## src/rtl/fetch_pkg.sv

```systemverilog
// Shared types and constants for the instruction-fetch stage.
// Latency: n/a (types only). Backpressure: n/a.
// The queue entry carries the fetched word together with the address it was fetched from.
package fetch_pkg;

    localparam int ADDR_W  = 11;
    localparam int INSTR_W = 16;

    localparam logic [3:0] OPC_HLT = 4'hF;

    typedef struct packed {
        logic [INSTR_W-1:0] instr;
        logic [ADDR_W-1:0]  pc;
    } fetch_entry_t;

    function automatic logic is_hlt(input logic [INSTR_W-1:0] word);
        return word[INSTR_W-1 -: 4] == OPC_HLT;
    endfunction

endpackage

```

## src/rtl/fetch_queue.sv

```systemverilog
// Small synchronous FIFO of fetch entries; flush wins over push/pop.
// Latency: a pushed entry is visible at head the cycle after the push edge.
// Backpressure: push is dropped when full, pop is ignored when empty.
module fetch_queue
    import fetch_pkg::*;
#(
    parameter int QDEPTH = 2
) (
    input  logic                         clk,
    input  logic                         rst,
    input  logic                         push,
    input  logic                         pop,
    input  logic                         flush,
    input  fetch_entry_t                 din,
    output fetch_entry_t                 head,
    output logic [$clog2(QDEPTH+1)-1:0]  count,
    output logic                         full,
    output logic                         empty
);

    localparam int PTR_W = (QDEPTH > 1) ? $clog2(QDEPTH) : 1;
    localparam int CNT_W = $clog2(QDEPTH + 1);

    fetch_entry_t     mem [QDEPTH];
    fetch_entry_t     hold_q;
    logic [PTR_W-1:0] wr_ptr;
    logic [PTR_W-1:0] rd_ptr;
    logic             do_push;
    logic             do_pop;

    assign full    = (count == CNT_W'(QDEPTH));
    assign empty   = (count == '0);
    assign do_push = push && !full;
    assign do_pop  = pop && !empty;

    // When the queue drains, the head keeps showing the last entry it presented.
    assign head = empty ? hold_q : mem[rd_ptr];

    always_ff @(posedge clk) begin
        if (rst) begin
            wr_ptr <= '0;
            rd_ptr <= '0;
            count  <= '0;
            hold_q <= '0;
            for (int i = 0; i < QDEPTH; i++) begin
                mem[i] <= '0;
            end
        end else begin
            if (!empty) begin
                hold_q <= mem[rd_ptr];
            end
            if (flush) begin
                wr_ptr <= '0;
                rd_ptr <= '0;
                count  <= '0;
            end else begin
                if (do_push) begin
                    mem[wr_ptr] <= din;
                    wr_ptr      <= wr_ptr + 1'b1;
                end
                if (do_pop) begin
                    rd_ptr <= rd_ptr + 1'b1;
                end
                case ({do_push, do_pop})
                    2'b10:   count <= count + 1'b1;
                    2'b01:   count <= count - 1'b1;
                    default: count <= count;
                endcase
            end
        end
    end

endmodule

```

## src/rtl/fetch_unit.sv

```systemverilog
// Instruction fetch: owns the PC, reads the IM on the negedge and queues words for decode.
// Latency: word at PC reaches id_instr one cycle after im_rd_en; redirect shows 2 cycles after br_taken.
// Backpressure: id_ready only drains the queue; fetch stops when full. Optional FETCH_PERF_EN adds perf counters.
module fetch_unit
    import fetch_pkg::*;
#(
    parameter int                QDEPTH   = 2,
    parameter logic [ADDR_W-1:0] RESET_PC = '0
) (
    input  logic               clk,
    input  logic               rst,
    output logic [ADDR_W-1:0]  im_addr,
    output logic               im_rd_en,
    input  logic [INSTR_W-1:0] im_instr,
    input  logic               br_taken,
    input  logic [ADDR_W-1:0]  br_target,
    output logic               id_valid,
    input  logic               id_ready,
    output logic [INSTR_W-1:0] id_instr,
    output logic [ADDR_W-1:0]  id_pc,
    output logic               halted
`ifdef FETCH_PERF_EN
    ,
    output logic [15:0]        perf_fetch_cnt,
    output logic [15:0]        perf_stall_cnt
`endif
);

    logic [ADDR_W-1:0]            pc;
    logic                         halted_q;
    logic                         fetch_go;
    logic                         q_pop;
    logic                         q_full;
    logic                         q_empty;
    logic [$clog2(QDEPTH+1)-1:0]  q_count;
    fetch_entry_t                 q_din;
    fetch_entry_t                 q_head;

    // Fetch never looks at id_ready; a full queue is the only throttle.
    assign fetch_go = !rst && !halted_q && !br_taken && !q_full;
    assign q_pop    = id_ready && !q_empty && !br_taken;
    assign q_din    = '{instr: im_instr, pc: pc};

    assign im_addr  = pc;
    assign im_rd_en = fetch_go;
    assign id_valid = !rst && (q_count != '0);
    assign id_instr = q_head.instr;
    assign id_pc    = q_head.pc;
    assign halted   = halted_q;

    fetch_queue #(
        .QDEPTH (QDEPTH)
    ) u_queue (
        .clk   (clk),
        .rst   (rst),
        .push  (fetch_go),
        .pop   (q_pop),
        .flush (br_taken),
        .din   (q_din),
        .head  (q_head),
        .count (q_count),
        .full  (q_full),
        .empty (q_empty)
    );

    always_ff @(posedge clk) begin
        if (rst) begin
            pc       <= RESET_PC;
            halted_q <= 1'b0;
        end else if (br_taken) begin
            pc       <= br_target;
            halted_q <= 1'b0;
        end else if (fetch_go) begin
            pc <= pc + 1'b1;
            if (is_hlt(im_instr)) begin
                halted_q <= 1'b1;
            end
        end
    end

`ifdef FETCH_PERF_EN
    always_ff @(posedge clk) begin
        if (rst) begin
            perf_fetch_cnt <= '0;
            perf_stall_cnt <= '0;
        end else begin
            if (fetch_go && perf_fetch_cnt != 16'hFFFF) begin
                perf_fetch_cnt <= perf_fetch_cnt + 1'b1;
            end
            if (!halted_q && !br_taken && q_full && perf_stall_cnt != 16'hFFFF) begin
                perf_stall_cnt <= perf_stall_cnt + 1'b1;
            end
        end
    end
`endif

endmodule

```

## config.mk

```make
export PLATFORM = asap7
export DESIGN_NAME = fetch_unit
export DESIGN_NICKNAME = d
export VERILOG_FILES = /design/src/rtl/fetch_pkg.sv /design/src/rtl/fetch_queue.sv /design/src/rtl/fetch_unit.sv
export SDC_FILE = /design/constraint.sdc
export NUM_CORES = 1
export LEC_CHECK = 0
export ABC_AREA = 1
export BUFFER_PORTS_ARGS = -buffer_cell BUFx4_ASAP7_75t_R
export CAP_MARGIN = 10
export CORE_MARGIN = 1
export CORE_UTILIZATION = 55
export CORNER = BC
export DETAILED_ROUTE_END_ITERATION = 7
export PLACE_DENSITY = 0.79
export SLEW_MARGIN = 20
export SYNTH_ARGS = -nofsm -noshare
export SYNTH_HDL_FRONTEND = slang
export SYNTH_SLANG_ARGS = --single-unit
```

## constraint.sdc

```tcl
# times in ps, capacitances in fF
create_clock -name clk -period 260 [get_ports clk]
set_input_delay 52 -clock clk [delete_from_list [all_inputs] [get_ports clk]]
set_output_delay 52 -clock clk [all_outputs]
set_load 2 [all_outputs]
```

==> results of run 1 <==
## per-layer routing
metal,vias to the layer above,global-route usage,part of all wire
M3,194,0.181,0.49
M2,2126,0.196,0.40
M1,1620,-,-
M6,0,0,0
M7,-,0,0
M5,0,0.0305,0.032
M4,46,0.0291,0.079
## report_power, final
part	leakage [uW]	switching, uW	internal, uW
sequential	0.0160	26.0	609
clock	0.000946	171	111
combinational	0.0249	126	125
total	0.0418	324	846
## layout make-up
| type | instances | area, um2 | area share |
|---|---|---|---|
| multi-input cells | 253 | 29.2 | 0.400 |
| repair buffers | 84 | 8.76 | 0.120 |
| clock buffers | 13 | 1.30 | 0.0177 |
| well taps | 78 | 2.27 | 0.0311 |
| flip-flops and latches | 98 | 28.6 | 0.391 |
| inverters | 65 | 3.02 | 0.0412 |
## final timing paths
kind,to,cells after the start,slack (ps),start
max,id_pc[3],5,6,register
min reg2reg,u_queue.mem[1][21],1,34,u_queue.mem[1][21]
min,im_addr[6],3,23,br_target[6]
max reg2reg,u_queue.mem[1][14],5,41,u_queue.count[0]
## per-stage QoR
step	cell area [um2]	TNS [ps]	worst slack, ps
6_report	73.2	0	6.10
5_1_grt	73.2	-0.885	-0.576
4_1_cts	72.7	0	1.85
3_5_place_dp	71.4	0	21.3
3_3_place_gp	71.4	0	23.7
2_1_floorplan	63.2	0	59.0
## cell usage after synthesis, drive strengths merged
master,number
AND2,34
AND3,2
AND4,1
AO21,5
AO22,1
AOI21,16
AOI22,36
BUF,29
DFFHQN,98
INV,65
NAND2,23
NAND3,3
NOR2,41
OA21,29
OAI21,4
OAI22,54
OR4,2
XOR2,2
## kinds of logic after synthesis
logic type,share of synthesized area
AOI/OAI and AO/OA,0.300
xor gates and xnor gates,0.00507
buffers and inverters,0.0865
DFF,0.452
and+or+nand+nor,0.156
## registers in the layout, indices dropped and copies added (netlist names), named ones only
| signal | cells |
|---|---|
| u_queue.wr_ptr | 1 |
| u_queue.hold_q | 27 |
| u_queue.mem | 54 |
| halted | 1 |
| im_addr | 11 |
| u_queue.count | 2 |
| u_queue.rd_ptr | 1 |
## worst register-to-register path, stage delays in order (launching register included)
cell      delay, ps
DFFHQNx1         48
INVx1            22
NOR2x1           20
OR4x1            37
BUFx3            42
OAI22x1          38
## repair_timing
action	in CTS	in global routing
setup buffers	0	2
gates resized for setup	4	5
setup endpoints to repair	27	27
pin swaps	0	1
gates cloned	0	1
## layout by cell type, fill, tap and decap left out, types with 3 or more instances in the layout
| cell | n |
|---|---|
| DFFHQNx1 | 98 |
| BUFx4 | 80 |
| INVx1 | 60 |
| OAI22x1 | 54 |
| NOR2x1 | 39 |
| AOI22x1 | 36 |
| AND2x2 | 34 |
| OA21x2 | 29 |
| NAND2x1 | 18 |
| AOI21x1 | 16 |
| BUFx3 | 7 |
| NAND2x2 | 5 |
| AO21x1 | 5 |
| OAI21x1 | 4 |
| BUFx6f | 4 |
| NAND3x1 | 3 |
| BUFx4f | 3 |
==> flow_metrics.py, run 1 <==
metrics = {
    "drt": {
        "drt-initial-drc-count": 60,
        "wl_m3_um": 562,
        "wl_m2_um": 453,
        "vias_per_cell": 6.74,
        "wirelength_um": 1140,
        "drtAntennaViolNets": 0,
        "vias": 3986,
        "post_drt_wl_per_cell_um": 1.94,
        "drcViolationCount": 0,
        "drt-pass1-iter-count": 4,
        "m4WireLength_um": 90,
    },
    "cts": {
        "clkLatencyLatePin_ps": 47,
        "cts.clk_slew.worst_paths_ps": 19,
        "cts-hold-fix-buffers": 0,
        "numCtsBuffers": 9,
        "clock_sinks": 98,
        "cts_tree": "built",
        "ctsHtreeMaxLevel": 3,
        "cts_buffer_depth": 2,
        "cts-root-buf": "BUFx4",
    },
    "timing": {
        "clock.fmax_mhz": 3940,
        "clock_skew_ps": 2.69,
        "hold_slack_ps": 22.6,
        "fin_crit_ps": 254,
        "finalMaxSlewViolations": 0,
        "setup_violations": 0,
        "min_period_over_period": 0.977,
        "finalHoldViolations": 0,
        "max_slew_margin": 0.685,
        "worst_slew_pin_slew_ps": 101,
    },
    "cells_and_area": {
        "fin_nets": 542,
        "final_util": 0.650,
        "drive_gt1_frac": 0.339,
        "syn_to_final_growth_pct": 15.7,
        "n_antenna_cell": 0,
        "finalNonFillerCells": 591,
        "fillers": 600,
    },
    "pwr": {
        "leakage_uw": 0.0418,
        "power.total_uw": 1170,
        "p_per_area_mw_per_mm2": 16000,
        "irDropWorstVdd_v": 0.00776,
    },
    "hold_path": {
        "min_path_type": "input pin to register",
    },
    "place": {
        "gp_congestion": 0.531,
        "hpwl_um": 799,
        "dp_cells": 575,
        "io_buffers": 71,
    },
    "setup_path": {
        "path_buf_inv": 3,
        "cp_slowest_cell": "DFFHQNx1",
        "cp_max_fo": 27,
        "max_stage_delay_ps": 47,
        "crit_type": "register to primary output",
        "required_ps": 208,
        "cp_cell_sequence": "INVx4 > NOR2x1 > INVx1 > AOI22x1 > BUFx4",
        "critical-path-top-delay-family": "buffers and inverters",
        "cp-start-kind": "register",
        "crit_arrival_ps": 202,
        "cp-end-kind": "primary output",
    },
    "logic_synthesis": {
        "yosysWarnings": 1,
        "synth.largest_area_cell": "DFFHQNx1",
        "synth.net_count": 476,
        "synth_area_leaders": "DFFHQNx1 (45%), OAI22x1 (12%), AOI22x1 (8.3%)",
        "ys_ff_latch": 98,
        "netlist.area_leader.share": 0.452,
        "syn-instance-count": 445,
        "synth.lib_cells_used.distinct": 26,
        "ys_seq_area_frac": 0.452,
        "syn-mean-instance-area_um2": 0.142,
        "synth_area_um2": 63.2,
    },
    "job": {
        "maxCapViolations": 0,
    },
    "run_status": {
        "status": "complete, no violations",
    },
    "global_route": {
        "grt_start_max_net_pins": 31,
        "gr-usage-all-layers": 0.0892,
        "grt_pass1_vias": 4039,
        "grt_first_pass_wirelength_um": 1890,
        "overflow": 0,
    },
    "die": {
        "die-area_um2": 162,
        "coreArea_um2": 113,
        "die_h_um": 12.7,
        "initial_utilization": 0.562,
        "row_count": 39,
        "die_x_um": 12.7,
        "pin_count": 72,
    },
}
No activity file was read; power rests on OpenSTA's default activity.
==> run 2, diff against run 1 <==
CELL_PAD_IN_SITES_DETAIL_PLACEMENT = 1   (was not set)
CELL_PAD_IN_SITES_GLOBAL_PLACEMENT = 1   (was not set)
CORE_UTILIZATION = 46   (was 55)
PLACE_DENSITY = not set   (was 0.79)
PLACE_DENSITY_LB_ADDON = 0.1   (was not set)
==> run 2 against run 1 <==
  * Clock power grew 40%
  * Sequential cell count is the same
  * First-iteration DRC count shrank 18%
  * Clock skew grew 1.7 ps
  * Via count grew 2.1%
  * Sequential share of layout area shrank 0.75 points
  * Non-clock buffer count grew 4
  * Largest cell class unchanged
  * Largest power group unchanged
==> flow_metrics.py, run 2 (synthesis results as in run 1) <==
metrics = {
    "cts": {
        "ctsHtreeMaxLevel": 3,
        "cts-root-buf": "BUFx4",
        "clock_sinks": 98,
        "cts-hold-fix-buffers": 0,
        "cts.clk_slew.worst_paths_ps": 23,
        "cts_buffer_depth": 2,
        "numCtsBuffers": 9,
        "cts_tree": "built",
        "clkLatencyLatePin_ps": 50,
    },
    "pwr": {
        "leakage_uw": 0.0431,
        "power.total_uw": 1280,
        "p_per_area_mw_per_mm2": 17200,
        "irDropWorstVdd_v": 0.00673,
    },
    "cells_and_area": {
        "n_antenna_cell": 0,
        "drive_gt1_frac": 0.349,
        "mostFrequentLayoutCells": "DFFHQNx1 (98), BUFx4 (80), INVx1 (60)",
        "largest_reg_flops": 54,
        "final_common_cell": "DFFHQNx1",
        "fin_nets": 547,
        "regArea_um2": 28.6,
        "multi_input_area_um2": 29.2,
        "fillers": 911,
        "syn_to_final_growth_pct": 18.0,
        "top_register": "u_queue.mem",
        "final_util": 0.551,
    },
    "timing": {
        "finalMaxSlewViolations": 0,
        "max_slew_margin": 0.572,
        "finalHoldViolations": 0,
        "clock_skew_ps": 4.41,
        "tns_ps": 0,
        "rsz0062_at_grt": "no",
        "min_period_over_period": 0.969,
        "clock.fmax_mhz": 3970,
        "worst_slew_pin_slew_ps": 137,
        "fin_crit_ps": 252,
        "setup_violations": 0,
    },
    "global_route": {
        "gr-usage-all-layers": 0.0832,
        "overflow": 0,
        "grt_pass1_vias": 4071,
        "grt_first_pass_wirelength_um": 2010,
        "grt_start_max_net_pins": 29,
    },
    "die": {
        "coreArea_um2": 135,
        "die-area_um2": 188,
        "die_h_um": 13.7,
        "pin_count": 72,
        "row_count": 43,
        "initial_utilization": 0.467,
        "die_x_um": 13.7,
    },
    "drt": {
        "drt-pass1-iter-count": 2,
        "post_drt_wl_per_cell_um": 2.08,
        "wirelength_um": 1260,
        "drcViolationCount": 0,
        "vias_per_cell": 6.70,
        "vias": 4068,
        "drtAntennaViolNets": 0,
        "drt-initial-drc-count": 49,
    },
    "run_status": {
        "status": "complete, no violations",
    },
    "setup_path": {
        "cp-end-kind": "primary output",
        "cp_max_fo": 9,
        "cp-start-kind": "register",
        "crit_type": "register to primary output",
        "required_ps": 208,
        "crit_arrival_ps": 200,
    },
    "hold_path": {
        "min_path_type": "input pin to register",
    },
    "place": {
        "gp_congestion": 0.517,
        "hpwl_um": 855,
        "io_buffers": 71,
    },
    "job": {
        "maxCapViolations": 0,
    },
}
run 2: changes by cell type in the layout (fill, tap and decap cells not counted), sizes merged:
cell,previous run,this run
BUF,97,102
INV,65,68
run 2: final timing paths:
check | start | endpoint | slack [ps] | cells past startpoint
worst max-delay path | u_queue.count[0] | id_instr[11] | 8 | 5
worst min-delay path | br_target[7] | im_addr[7] | 21 | 3
worst max register to register | u_queue.count[0] | u_queue.mem[0][10] | 34 | 6
worst min register to register | u_queue.mem[1][21] | u_queue.mem[1][21] | 34 | 1
run 2: critical path, stage by stage (launching register included):
cell	delay, ps
DFFHQNx1	49
NAND2x2	24
BUFx3	24
OA21x2	19
AOI22x1	8
BUFx4	23
run 2: metal layers:
layer  vias up  GRT usage  wire length, um
M1        1633          -                -
M2        2257      0.192              557
M3         134      0.159              595
M4          44     0.0260               68
M5           0     0.0311               42
M6           0          0                0
M7           -          0                0
run 2: timing repair:
action | in CTS | in global routing
endpoints found under the setup margin | 27 | 26
setup buffers | 2 | 2
gates cloned | 0 | 2
resized for setup | 3 | 10
pin swaps | 0 | 2
run 2: area by class of cell:
class                   count  area share
clock inverters             2     0.00195
inverters                  65      0.0412
well taps                  86      0.0336
flip-flops and latches     98       0.383
multi-input cells         253       0.392
repair buffers             88       0.121
clock buffers              14      0.0264
repair inverters            1     0.00117
run 2: through the flow:
stage | worst slack, ps | hold WS, ps | cell area (um2) | instances
after floorplan | 59.0 | 33.2 | 63.2 | 445
after global placement | 34.8 | 33.9 | 71.6 | 585
after detailed placement | 31.2 | 34.1 | 71.6 | 585
after CTS | 1.89 | 19.3 | 74.0 | 603
after global routing | 0.0232 | 17.4 | 74.6 | 607
final | 8.04 | 20.9 | 74.6 | 607
run 2: power breakdown:
part	switching, uW	internal (uW)
sequential	26.4	608
combinational	129	126
clock	194	200
==> run 3, diff against run 2 <==
CORE_ASPECT_RATIO = 0.7   (was not set)
PLACE_DENSITY_LB_ADDON = 0.08   (was 0.1)
==> run 3 against run 2 <==
  * Core utilization is 1.2 points lower
  * Register-to-register slack better by 7 ps
  * Via count rose by 1.0%
  * Clock-buffer cell count decreased by 1
  * Critical path type unchanged
  * Critical endpoint is now id_pc[8]
  * Largest cell class unchanged
  * Highest routed layer unchanged
==> flow_metrics.py, run 3 (synthesis results as in run 1) <==
metrics = {
    "timing": {
        "worst_slew_pin_slew_ps": 90.7,
        "clock_skew_ps": 3.12,
        "setup_violations": 0,
        "fin_ws_ps": 5.39,
        "tns_ps": 0,
        "max_slew_margin": 0.717,
        "finalHoldViolations": 0,
        "clock.fmax_mhz": 3930,
        "rsz0062_at_grt": "no",
        "fin_crit_ps": 255,
        "finalMaxSlewViolations": 0,
        "min_period_over_period": 0.979,
    },
    "drt": {
        "drt-pass1-iter-count": 3,
        "wirelength_um": 1240,
        "drcViolationCount": 0,
        "top_layer": "M5",
        "vias": 4110,
        "m4WireLength_um": 75,
        "drt-initial-drc-count": 39,
        "vias_per_cell": 7.00,
        "wl_m2_um": 564,
        "wl_m3_um": 554,
        "drtAntennaViolNets": 0,
        "post_drt_wl_per_cell_um": 2.11,
    },
    "cts": {
        "cts_buffer_depth": 2,
        "cts-root-buf": "BUFx4",
        "numCtsBuffers": 9,
        "clock_sinks": 98,
        "clkLatencyLatePin_ps": 49,
        "ctsHtreeMaxLevel": 3,
        "cts.clk_slew.worst_paths_ps": 21,
        "cts_tree": "built",
    },
    "cells_and_area": {
        "drive_gt1_frac": 0.344,
        "multi_input_area_um2": 29.2,
        "fin_nets": 542,
        "mostFrequentLayoutCells": "DFFHQNx1 (97), BUFx4 (80), INVx1 (60)",
        "n_antenna_cell": 0,
        "top_register": "u_queue.mem",
        "final_common_cell": "DFFHQNx1",
        "syn_to_final_growth_pct": 15.8,
        "largest_reg_flops": 54,
        "regArea_um2": 28.6,
        "fillers": 900,
        "finalNonFillerCells": 587,
    },
    "pwr": {
        "comb_power_share": 0.211,
        "netSwitchingFraction": 0.282,
        "power.switching_uw": 338,
        "p_per_area_mw_per_mm2": 16400,
        "irDropWorstVdd_v": 0.00464,
        "power_frac_seq": 0.529,
        "clock_power_share": 0.260,
        "leakage_uw": 0.0423,
        "internal_power_uw": 861,
    },
    "global_route": {
        "grt_start_max_net_pins": 29,
        "grt_pass1_vias": 4047,
        "gr-usage-all-layers": 0.0831,
        "overflow": 0,
        "grt_first_pass_wirelength_um": 2010,
    },
    "place": {
        "hpwl_um": 862,
        "dp_cells": 570,
        "pre_cts_ws_ps": 17.4,
        "io_buffers": 71,
        "gp_congestion": 0.542,
    },
    "die": {
        "die_h_um": 11.8,
        "pin_count": 72,
        "die_x_um": 16.0,
        "row_count": 36,
        "initial_utilization": 0.465,
        "die-area_um2": 189,
        "coreArea_um2": 136,
    },
    "setup_path": {
        "path_buf_inv": 2,
        "crit_type": "register to primary output",
        "required_ps": 208,
        "cp_max_fo": 23,
        "cp_num_cells": 5,
        "cp-start-kind": "register",
        "cp_cell_sequence": "NAND2x2 > BUFx12f > OA21x2 > AOI22x1 > BUFx4",
        "worstRegToRegCells": 6,
        "cp-end-kind": "primary output",
        "cp_slowest_cell": "DFFHQNx1",
        "critical-path-top-delay-family": "flip-flops",
        "max_stage_delay_ps": 50,
        "crit_arrival_ps": 203,
    },
    "run_status": {
        "status": "complete, no violations",
    },
    "hold_path": {
        "min_path_type": "input pin to register",
        "hold_depth": 3,
    },
    "job": {
        "maxCapViolations": 0,
    },
}
run 3: cell types whose count changed in the layout (fill, tap and decap cells not counted), moves of 3 or more:
cell,change
BUFx3,-3
BUFx2,+3
BUFx12,-3
BUFx4f,-3
run 3: area by class of cell:
class | count | share of cell area
clock buffers | 13 | 0.0187
clock inverters | 2 | 0.00199
inverters | 65 | 0.0414
multi-input cells | 253 | 0.399
flip-flops and latches | 98 | 0.390
well taps | 72 | 0.0287
repair buffers | 84 | 0.120
run 3: timing repair:
item                                   4_1_cts  5_1_grt
setup endpoints to repair                   22       26
hold buffers                                 0        0
endpoints found under the hold margin        0        0
gates resized for setup                      6        5
pin swaps                                    0        1
setup buffers                                0        2
run 3: per-stage QoR:
stage               area (um2)  hold slack, ps  total power, uW  utilization
floorplan                 63.2            33.2              829            -
global placement          71.2            33.9              907        0.524
detailed placement        71.2            34.2              909        0.524
global route              73.2            19.0             1230        0.539
CTS                       72.9            19.9             1200        0.536
finish                    73.2            21.1             1200        0.539
run 3: layer usage:
layer,vias up,GRT usage
M7,-,0
M1,1622,-
M6,0,0
M4,54,0.0276
M3,163,0.153
M2,2271,0.205
M5,0,0.0225
run 3: power groups by stage:
| stage | sequential [uW] | combinational, uW | clock [uW] |
|---|---|---|---|
| 2_1_floorplan | 653 | 176 | 0 |
| 3_3_place_gp | 656 | 251 | 0 |
| 3_5_place_dp | 657 | 252 | 0 |
| 4_1_cts | 634 | 253 | 316 |
| 5_1_grt | 635 | 265 | 332 |
| 6_report | 634 | 253 | 312 |
run 3: final timing paths:
kind | to | start | slack (ps)
setup reg to reg | u_queue.mem[0][20] | u_queue.count[0] | 41
setup / recovery | id_pc[8] | u_queue.count[1] | 5
hold / removal | im_addr[9] | br_target[9] | 21
hold reg to reg | u_queue.mem[1][6] | u_queue.mem[1][6] | 34
run 3: worst min-delay path: stages:
cell and delay [ps]:
BUFx4 16, AOI22x1 8, AOI21x1 7
